`src/rtl/z80_busctl.sv`:
```
// z80_busctl: Z80 sound-CPU bus controller.
// Decodes each Z80 memory cycle into one of four actions: an 8 KB sound-RAM
// access (mirrored over 0000-3FFF), a write to the 9-bit bank register at
// 6000-60FF, a banked access through the 8000-FFFF window onto the main bus
// (stalling the Z80 with WAIT until the main bus acknowledges), or an
// unmapped access that reads back FF.
//
// Handshake on the banked port: bank_req rises the cycle after the access is
// decoded and stays high, with bank_addr/bank_we/bank_do held stable, until
// bank_ack is sampled high on a rising mclk edge; that edge completes the
// transfer (read data captured from bank_di) and drops bank_req. bank_ack is
// only meaningful while the controller is in the BREQ state.
//
// Every action happens exactly once per Z80 cycle: after an action the
// controller parks in DONE until the strobes are released.

module z80_busctl (
  input  logic        mclk,
  input  logic        reset,      // synchronous, active-low
  input  logic [15:0] address,
  input  logic [7:0]  data_o,     // Z80 write data
  output logic [7:0]  data_i,     // read data back to the Z80
  input  logic        mreq,       // active-low
  input  logic        rd,         // active-low
  input  logic        wr,         // active-low
  input  logic        rfsh,       // active-low
  output logic        wait_n,     // Z80 WAIT, active-low
  output logic [12:0] ram_a,
  output logic [7:0]  ram_do,
  input  logic [7:0]  ram_di,
  output logic        ram_ce,
  output logic        ram_we,
  output logic        bank_req,
  input  logic        bank_ack,
  output logic [23:0] bank_addr,
  output logic        bank_we,
  output logic [7:0]  bank_do,
  input  logic [7:0]  bank_di,
  output logic [8:0]  bank,
  output logic [1:0]  state_dbg
);

  typedef enum logic [1:0] {
    ST_IDLE = 2'd0,
    ST_RAM  = 2'd1,
    ST_BREQ = 2'd2,
    ST_DONE = 2'd3
  } state_t;

  typedef enum logic [1:0] {
    RG_RAM      = 2'd0,
    RG_BANKREG  = 2'd1,
    RG_WINDOW   = 2'd2,
    RG_UNMAPPED = 2'd3
  } region_t;

  state_t  state;
  state_t  state_nx;
  region_t region;
  logic    access_start;
  logic    cycle_end;
  logic    lat_wr;        // direction of the access in flight (1 = write)

  assign state_dbg = state;

  // Strobe qualification and address decode of the live bus.
  always_comb begin
    access_start = 1'b0;
    cycle_end    = 1'b0;
    region       = RG_UNMAPPED;
    // Refresh cycles also drive MREQ low; they must never start an access.
    access_start = !mreq && rfsh && (!rd || !wr);
    cycle_end    = mreq || (rd && wr);
    if (address[15:14] == 2'b00) begin
      region = RG_RAM;            // A13 ignored: 2000-3FFF mirrors 0000-1FFF
    end else if (address[15]) begin
      region = RG_WINDOW;
    end else if (address[15:8] == 8'h60) begin
      region = RG_BANKREG;
    end else begin
      region = RG_UNMAPPED;
    end
  end

  // Next-state logic: one transition per mclk.
  always_comb begin
    state_nx = state;
    case (state)
      ST_IDLE: begin
        if (access_start) begin
          case (region)
            RG_RAM:    state_nx = ST_RAM;
            RG_WINDOW: state_nx = ST_BREQ;
            default:   state_nx = ST_DONE;
          endcase
        end
      end
      ST_RAM:  state_nx = ST_DONE;
      ST_BREQ: begin
        if (bank_ack) begin
          state_nx = ST_DONE;
        end
      end
      ST_DONE: begin
        if (cycle_end) begin
          state_nx = ST_IDLE;
        end
      end
      default: state_nx = ST_IDLE;
    endcase
  end

  // State register.
  always_ff @(posedge mclk) begin
    if (!reset) begin
      state <= ST_IDLE;
    end else begin
      state <= state_nx;
    end
  end

  // Registered datapath: latches the access at the start edge and completes
  // it in RAM/BREQ. ram_ce/ram_we default low so they only ever pulse for the
  // single cycle spent in RAM.
  always_ff @(posedge mclk) begin
    if (!reset) begin
      data_i    <= 8'hFF;
      wait_n    <= 1'b1;
      ram_a     <= 13'h0000;
      ram_do    <= 8'h00;
      ram_ce    <= 1'b0;
      ram_we    <= 1'b0;
      bank_req  <= 1'b0;
      bank_addr <= 24'h000000;
      bank_we   <= 1'b0;
      bank_do   <= 8'h00;
      bank      <= 9'h000;
      lat_wr    <= 1'b0;
    end else begin
      ram_ce <= 1'b0;
      ram_we <= 1'b0;

      if (state == ST_IDLE && access_start) begin
        lat_wr <= !wr;
        case (region)
          RG_RAM: begin
            ram_ce <= 1'b1;
            ram_we <= !wr;
            ram_a  <= address[12:0];
            ram_do <= data_o;
          end
          RG_BANKREG: begin
            // Serial bank load: each write shifts D0 in at the top.
            if (!wr) begin
              bank <= {data_o[0], bank[8:1]};
            end else begin
              data_i <= 8'hFF;
            end
          end
          RG_WINDOW: begin
            bank_req  <= 1'b1;
            wait_n    <= 1'b0;
            bank_addr <= {bank, address[14:0]};
            bank_we   <= !wr;
            bank_do   <= data_o;
          end
          default: begin
            // Unmapped: writes vanish, reads float high.
            if (wr) begin
              data_i <= 8'hFF;
            end
          end
        endcase
      end

      if (state == ST_RAM && !lat_wr) begin
        data_i <= ram_di;
      end

      if (state == ST_BREQ && bank_ack) begin
        if (!lat_wr) begin
          data_i <= bank_di;
        end
        bank_req <= 1'b0;
        wait_n   <= 1'b1;
      end
    end
  end

endmodule

```
`config.mk`:
```
export PLATFORM = asap7
export DESIGN_NAME = z80_busctl
export DESIGN_NICKNAME = d
export VERILOG_FILES = /design/src/rtl/z80_busctl.sv
export SDC_FILE = /design/constraint.sdc
export NUM_CORES = 1
export LEC_CHECK = 0
export BUFFER_PORTS_ARGS = -buffer_cell BUFx2_ASAP7_75t_R
export CAP_MARGIN = 20
export CORE_MARGIN = 3
export CORE_UTILIZATION = 45
export CORNER = BC
export CTS_CLUSTER_SIZE = 30
export DETAILED_ROUTE_END_ITERATION = 6
export PLACE_DENSITY_LB_ADDON = 0.05
export SLEW_MARGIN = 25
export SYNTH_ARGS = -nofsm -noshare
export SYNTH_HDL_FRONTEND = slang
export SYNTH_SLANG_ARGS = --single-unit
```
`constraint.sdc`:
```
# times in ps, capacitances in fF
create_clock -name mclk -period 240 [get_ports mclk]
set_input_delay 48 -clock mclk [delete_from_list [all_inputs] [get_ports mclk]]
set_output_delay 48 -clock mclk [all_outputs]
set_load 0.5 [all_outputs]
```
After elaboration in Yosys (flattened, before gate mapping)
Index checks and enable logic that the tools add are counted.

Eq/ne operators: 9. Multiplexer cells: 15. Bitwise logic cells: 2. Reductions and logical operators: 23.

Operators with widths (number): $mux W8 (6); $mux W2 (6); $reduce_and A3 Y1 (3); $eq A8 B7 Y1 const B (1); $pmux W2 S4 (1); $eq A2 B2 Y1 const B (3); $logic_and A1 B1 Y1 (6); $logic_not A2 Y1 (3); $ne A2 B2 Y1 const B (3); $reduce_and A2 Y1 (3); $eq A2 B1 Y1 const B (2); $logic_not A1 Y1 (4); $pmux W2 S2 (1); $reduce_or A2 Y1 (2); $logic_or A1 B1 Y1 (2); $not A1 Y1 (2); $mux W1 (1).

Flip-flop bits (word level): 78. Input bits: 47. Output and inout port bits: 77. Logic and storage cells: 62.

Logic depth before layout (Yosys ltp)
Gate-level depths: netlist of the first run.

Depth after elaboration: 11. Depth in mapped cells: 8. Gate-level depth less buffers: 5.

Worst setup path before layout of the first run
Ideal clock, no wire load.

Path kind: input to register. Start: input port wr. End: register ram_a[10]. Library setup time: 15.2 ps. Data arrival time: 186.6 ps. Data required time: 224.8 ps. Setup slack: 38.2 ps. Stages on the path: 6. Buffers on the path: 1. Cell sequence: AND2x2 OR4x2 OR3x2 INVx1 BUFx3 OA211x2.

Word-level cells in the longest chain between the ends: 5.

Ends and longest elaborated chain: start: declaration (RTL line 25) `input logic wr,`; $logic_not A1 Y1 (RTL line 72) `access_start = !mreq && rfsh && (!rd || !wr);`; $logic_or A1 B1 Y1 (RTL line 72); $logic_and A1 B1 Y1 (RTL line 72); $logic_and A1 B1 Y1 (RTL line 143) `if (state == ST_IDLE && access_start) begin`; $reduce_and A2 Y1 (no line); end signal: assignment (RTL line 149) `ram_a <= address[12:0];`; end: declaration (RTL line 28) `output logic [12:0] ram_a,`.

Every way passes these cells. A chain may end at the register's enable or synchronous reset.

Worst setup path in the final report of the first run
Start: register state[1] (netlist: state_dbg[1]). End: register data_i[2].

Word-level cells in the longest chain between the ends: 6. Elaborated cells between the ends (all ways): 10. Those cells by class: eq/ne (2); mux (4); reduce/logical (4).

Ends and longest elaborated chain: start: declaration (RTL line 57) `state_t state;`; start signal: assignment (RTL line 118) `state <= state_nx;`; $logic_not A2 Y1 (RTL line 143); $logic_and A1 B1 Y1 (RTL line 143); $mux W8 (RTL line 143); $mux W8 (RTL line 176) `if (state == ST_RAM && !lat_wr) begin`; $mux W8 (RTL line 181) `if (!lat_wr) begin`; $mux W8 (*) (RTL line 180) `if (state == ST_BREQ && bank_ack) begin`; end signal: assignment (RTL line 177) `data_i <= ram_di;`; end signal: assignment (RTL line 182) `data_i <= bank_di;`; end: declaration (RTL line 22) `output logic [7:0] data_i,`.

Mark *: on every way between the ends. The rest lies on a longest branch, timed or not.

==> metrics.txt, run 1 <==
XOR/XNOR Fraction of Synth Area=0%; detail-routed net length per standard cell=2.177 µm; kind of path behind the tightest hold check=input pin to register; most used cell, CP=OA22x2; critical-path maximum fanout=16; Period minus WS final=206.7 ps; first-pass GRT wire length=1.935 mm; DRC violation count after routing=0; total via count in the routed design=3675; Yosys top cell by area=DFFHQNx1; Max stage delay cell, worst path=DFFHQNx1; power density over cell area=16050 nW/µm²; routing layer with the top usage in global route=M2; final net count=554; CP required=279 ps; Post-Synthesis Mean Instance Area=0.1285 µm²; half-perimeter wire length after detailed placement=991.9 µm; library cell with the highest instance count after synthesis=INVx1; number of clock buffers inserted by TritonCTS=9; worst setup slack after layout=33.27 ps; Least-Margin Pin Slew=102.1 ps; final setup violation count=0; post-route insts no fill=587; Overall Power=0.9801 mW; total track usage=5.508%; area added between synthesis and finish=21.91%; element type at the critical path end=register; number of hold buffers added after CTS=0; Crit path buffers/inverters=1; count of warnings emitted by yosys=1; slack of the worst reg-to-reg path=33 ps; total clock sinks=78; fmax=4837 MHz; cell total after placement=572; path length in cells of the critical path=5; DRT antenna net count=0; # rows=38; Switching Share=25.92%; most common library cells after synthesis=INVx1, DFFHQNx1, OA211x2; combinational cell fraction of total power=16.5%; final hold viol count=0; share of power burned in registers=55.5%; combinational family with the most area after synthesis=compound AO/OA/AOI/OAI gates; M4 track demand over resource=4.174%; number of slew-limit violations in the final report=0; I/O pin cnt=124; post-CTS setup repair buffer count=0; leakage=40.30 nW; simple-gate share of the synthesized area=16.79%; count of unique library cells instantiated by Yosys=26; M3 usage=9.348%; status=finished clean; area of all placed cells without fillers=61.08 µm²; horizontal die dimension=16.55 µm; share of Yosys cell area claimed by the top area cell type=45.40%; hold path start=reset; H-tree depth=3; Resize count post-CTS=0; Placed Area=59.73 µm²; kind of cell adding the most delay to the critical path=simple AND/OR/NAND/NOR gates; slew margin rel.=68.10%; buffer type at the clock tree root=BUFx2; setup TNS=0 ps; sink of the worst hold path=ram_ce; top cells by area, synth=DFFHQNx1, OA211x2, NAND2x1; cell internal pwr=0.7260 mW; Worst Setup Path Type=register to register; initial core utilization=46.61%; M2 Resource Use GR=10.46%; number of cells on the worst hold path=3; port bufs=123; maximum number of pins on one net before global-route repair=69; reg-to-reg critical path endpoint=data_i[2]; final critical-path share of the clock period=86.14%; Synthesized Nets=437; routability congestion estimate=0.5290; routed wire length=1.278 mm; die area=273.9 µm²; Max-Cap Viols=0; DRC violation total after the first TritonRoute iteration=100; worst slack after detailed placement=19.90 ps; largest clock skew in the final design=3.927 ps; via count of the first global-routing pass=3541; CP startpoint kind=register; R2R depth=5; complex-gate fraction of the synthesized area=25.03%; adder-cell share of the synthesized area=0%; FF+latch count, synth=78; fraction of layout instances using a drive strength above 1=51.27%; count of TritonRoute iterations in the first routing pass=4; Cell Area, Synth=50.10 µm²; share of power burned in the clock network=28.0%; maximum count of clock buffers along a single path=2; Die Span Y=16.55 µm; Antenna Cells=0; share of the yosys chip area belonging to registers=45.40%; post-detailed-route via-to-cell ratio=6.261; final-layout worst hold slack=18.54 ps; overflow left after global routing=0; stage delay of the slowest cell on the critical path=60 ps; final core occ=56.82%; register clock-pin slew on the reported worst setup and hold paths=27 ps; share of async-settable or async-resettable flops after synthesis=0%; insertion delay to the later sink of the worst-skew pair=47 ps; Critical Path AT=246 ps; main flop type after synthesis=DFFHQNx1; Switching Power=0.2540 mW; Cells after Synth=390; Worst R2R Start=state_dbg[1]; total core area=107.5 µm²; clock tree from TritonCTS=built; largest vdd supply drop=4.549 mV; RSZ-0062 raised after global routing=false; Critical Path, Cell by Cell=INVx1 -> OR3x1 -> NAND2x1 -> OA22x2 -> OA22x2
worst max-delay path by stage:
stage / start / to
global placement: wr / ram_a[2]
detailed placement: wr / ram_a[6]
finish: state_dbg[1] / data_i[2]
floorplan: wr / ram_a[10]
global route: state_dbg[1] / data_i[1]
CTS: state_dbg[1] / data_i[1]
power groups by stage:
| stage | combinational, mW | sequential, mW | clock [mW] |
|---|---|---|---|
| floorplan | 0.119 | 0.559 | 0 |
| global placement | 0.163 | 0.564 | 0 |
| detailed placement | 0.164 | 0.564 | 0 |
| CTS | 0.165 | 0.544 | 0.278 |
| global route | 0.172 | 0.546 | 0.293 |
| finish | 0.161 | 0.544 | 0.275 |
worst reg2reg max path: cells and delay by family, from the launching register on:
| family | cells | stage delay (ps) |
|---|---|---|
| flops | 1 | 60 |
| compound gates | 2 | 34 |
| buf+inv | 1 | 23 |
| simple gates | 2 | 83 |
cells in the final DEF (no fill, tap or decap):
master	n
AND2x2	1
AND3x1	1
AND4x1	1
AND5x1	1
AO21x1	10
AOI21x1	9
BUFx12	1
BUFx2	135
BUFx3	7
BUFx4f	2
BUFx6f	3
DFFHQNx1	78
INVx1	87
NAND2x1	51
NAND2x2	1
NAND3x1	1
NOR2x1	1
NOR3x1	1
OA211x2	67
OA21x2	2
OA22x2	17
OAI21x1	1
OR2x2	24
OR3x1	3
OR3x2	1
OR4x1	3
OR4x2	1
OR5x1	1
cell type report:
| class | count | area (µm²) |
|---|---|---|
| fill | 656 | 46.41 |
| timing repair buffer | 133 | 10.02 |
| clock buffer | 15 | 1.341 |
| tap | 76 | 2.216 |
| inverter | 87 | 3.805 |
| sequential | 78 | 22.74 |
| multi-input combinational | 198 | 20.95 |
flip-flops by register name (all words and copies together) (netlist names):
name,flops
bank_we,1
bank,9
state_dbg,2
bank_req,1
ram_we,1
data_i,8
ram_do,8
bank_do,8
ram_ce,1
bank_addr,24
wait_n,1
ram_a,13
lat_wr,1
routing by layer:
layer  routed length [µm]  share of wire (%)
M5                    118                9.2
M4                    185                 14
M7                      0                  0
M2                    451                 35
M6                      0                  0
M3                    523                 41
logic make-up (layout without fill, tap and decap cells):
family	after synthesis	in the layout
AND/OR/NAND/NOR	92	92
flip-flops	78	78
AO/OA/AOI/OAI	106	106
buffers and inverters	114	235
Note: power is estimated with default switching activity, not from simulation.
==> run 2, diff against run 1 <==
- CORE_UTILIZATION: 45 -> 50
==> metrics.txt, run 2 (same netlist as run 1, synthesis figures left out) <==
area added between synthesis and finish=22.06%; Period minus WS final=208.2 ps (+1.435 ps); post-detailed-route via-to-cell ratio=6.305 (+0.71%); slew margin rel.=67.57% (-0.53 points); insertion delay to the later sink of the worst-skew pair=47 ps (about the same); Crit path buffers/inverters=1 (unchanged); Switching Share=26.00% (+0.086 points); half-perimeter wire length after detailed placement=995.9 µm (+0.40%); largest clock skew in the final design=3.579 ps (-0.3483 ps); detail-routed net length per standard cell=2.135 µm (-1.9%); termination of the worst setup path=ram_do[6]; number of cells on the worst hold path=2 (-1); die area=256.3 µm² (-6.4%); Max-Cap Viols=0 (unchanged); largest vdd supply drop=4.315 mV (-5.1%); post-CTS setup repair buffer count=0 (unchanged); final critical-path share of the clock period=86.73% (+0.60 points); critical-path maximum fanout=16 (unchanged); number of fill cells in the layout=568 (-13%); cell internal pwr=0.7444 mW (+2.5%); fraction of layout instances using a drive strength above 1=51.37% (+0.095 points); number of clock buffers inserted by TritonCTS=9 (unchanged); final setup violation count=0 (unchanged); CP required=286 ps (+7 ps); count of TritonRoute iterations in the first routing pass=2 (-2); final hold viol count=0 (unchanged); H-tree depth=3 (unchanged); power density over cell area=16450 nW/µm² (+2.5%); flip-flop count of the largest register after layout=24 (unchanged); setup TNS=0 ps (unchanged); Max stage delay cell, worst path=DFFHQNx1; clock tree from TritonCTS=built; R2R depth=6 (+1); crit path launch=state_dbg[0]; hold path start=address[2]; initial core utilization=51.87% (+5.3 points); port bufs=123 (unchanged); kind of cell adding the most delay to the critical path=simple AND/OR/NAND/NOR gates; most used cells in the layout excluding fill and tap cells=BUFx2, INVx1, DFFHQNx1; register clock-pin slew on the reported worst setup and hold paths=27 ps (about the same); DRC violation count after routing=0 (unchanged); Least-Margin Pin Slew=103.8 ps (+1.683 ps); # rows=36 (-5.3%); share of power burned in registers=54.0% (-1.5 points); leakage=40.53 nW (+0.57%); Critical Path AT=254 ps (+8 ps); biggest registers after layout=bank_addr (24), ram_a (13), bank (9); path length in cells of the critical path=6 (+1); I/O pin cnt=124 (unchanged); total clock sinks=78 (unchanged); overflow left after global routing=0 (unchanged); number of slew-limit violations in the final report=0 (unchanged); maximum number of pins on one net before global-route repair=43 (-38%); stage delay of the slowest cell on the critical path=59 ps (about the same); share of power burned in the clock network=29.8% (+1.8 points); register with the highest flop count=bank_addr; multi-input combinational cell area=20.95 µm² (unchanged); Worst R2R Start=state_dbg[0]; Reg area=22.74 µm² (unchanged); slack of the worst reg-to-reg path=32 ps (about the same); Die Span Y=16.01 µm (-3.3%); Antenna Cells=0 (unchanged); status=finished clean; buffer type at the clock tree root=BUFx2; final-layout worst hold slack=19.74 ps (+1.206 ps); fmax=4804 MHz (-0.69%); kind of path behind the tightest hold check=input pin to register; via count of the first global-routing pass=3545 (+0.11%); commonest non-fill, non-tap cell in the layout=BUFx2; routed wire length=1.247 mm (-2.4%); final net count=554 (unchanged); Worst Setup Path Type=register to register; element type at the critical path end=register; CP startpoint kind=register; first-pass GRT wire length=1.900 mm (-1.8%); Switching Power=0.2616 mW (+3.0%); number of hold buffers added after CTS=0 (unchanged); Critical Path, Cell by Cell=NAND2x2 -> OR4x2 -> OR3x2 -> BUFx6f -> OR2x2 -> OA211x2; RSZ-0062 raised after global routing=false; total track usage=5.792% (+0.28 points); total via count in the routed design=3682 (+0.19%); routability congestion estimate=0.5221 (-1.3%); maximum count of clock buffers along a single path=2 (unchanged); Resize count post-CTS=0 (unchanged); DRT antenna net count=0 (unchanged); reg-to-reg critical path endpoint=ram_do[6]; DRC violation total after the first TritonRoute iteration=128 (+28%); total core area=96.58 µm² (-10%); horizontal die dimension=16.01 µm (-3.3%); combinational cell fraction of total power=16.2% (-0.3 points)
## run 2: cell count changes in the layout (fill, tap and decap cells not counted), sizes merged
cell,previous run,this run
INV,87,89
BUF,148,147
## run 2: power by group through the flow
stage	clock [mW]	combinational, mW	sequential (mW)
after CTS	0.304	0.167	0.543
after floorplan	0	0.119	0.559
final	0.300	0.163	0.543
after detailed placement	0	0.166	0.563
after global routing	0.318	0.174	0.545
after global placement	0	0.165	0.563
## run 2: routing by layer
layer / wire (µm) / GRT usage [%] / vias up
M7: 0 / 0 / -
M6: 0 / 0 / 0
M5: 119 / 3.503 / 2
M4: 173 / 4.425 / 88
M3: 530 / 10.42 / 216
M2: 423 / 10.34 / 1870
M1: - / - / 1506
## run 2: area by class of cell
| cell class | count | area share (%) |
|---|---|---|
| Sequential cell | 78 | 37.20 |
| Multi-Input combinational cell | 198 | 34.26 |
| Timing Repair Buffer | 133 | 16.38 |
| Inverter | 87 | 6.223 |
| Tap cell | 72 | 3.433 |
| Clock buffer | 14 | 2.265 |
| Clock inverter | 2 | 0.2384 |
## run 2: through the flow
stage	setup WS (ps)	cells	util [%]	cell area, µm²	total power, mW
2_1_floorplan	38.23	390	-	50.10	0.6777
3_3_place_gp	17.67	568	61.73	59.62	0.7274
3_5_place_dp	16.36	568	61.73	59.62	0.7287
4_1_cts	32.32	584	63.32	61.15	1.014
5_1_grt	24.91	584	63.32	61.15	1.038
6_report	31.84	584	63.32	61.15	1.006
## run 2: how the worst min path moves through the flow
stage | endpoint | slack [ps]
2_1_floorplan | bank_req | 35
3_3_place_gp | bank_req | 36
3_5_place_dp | bank_req | 37
4_1_cts | bank_addr[2] | 17
5_1_grt | bank_addr[2] | 15
6_report | bank_addr[2] | 20
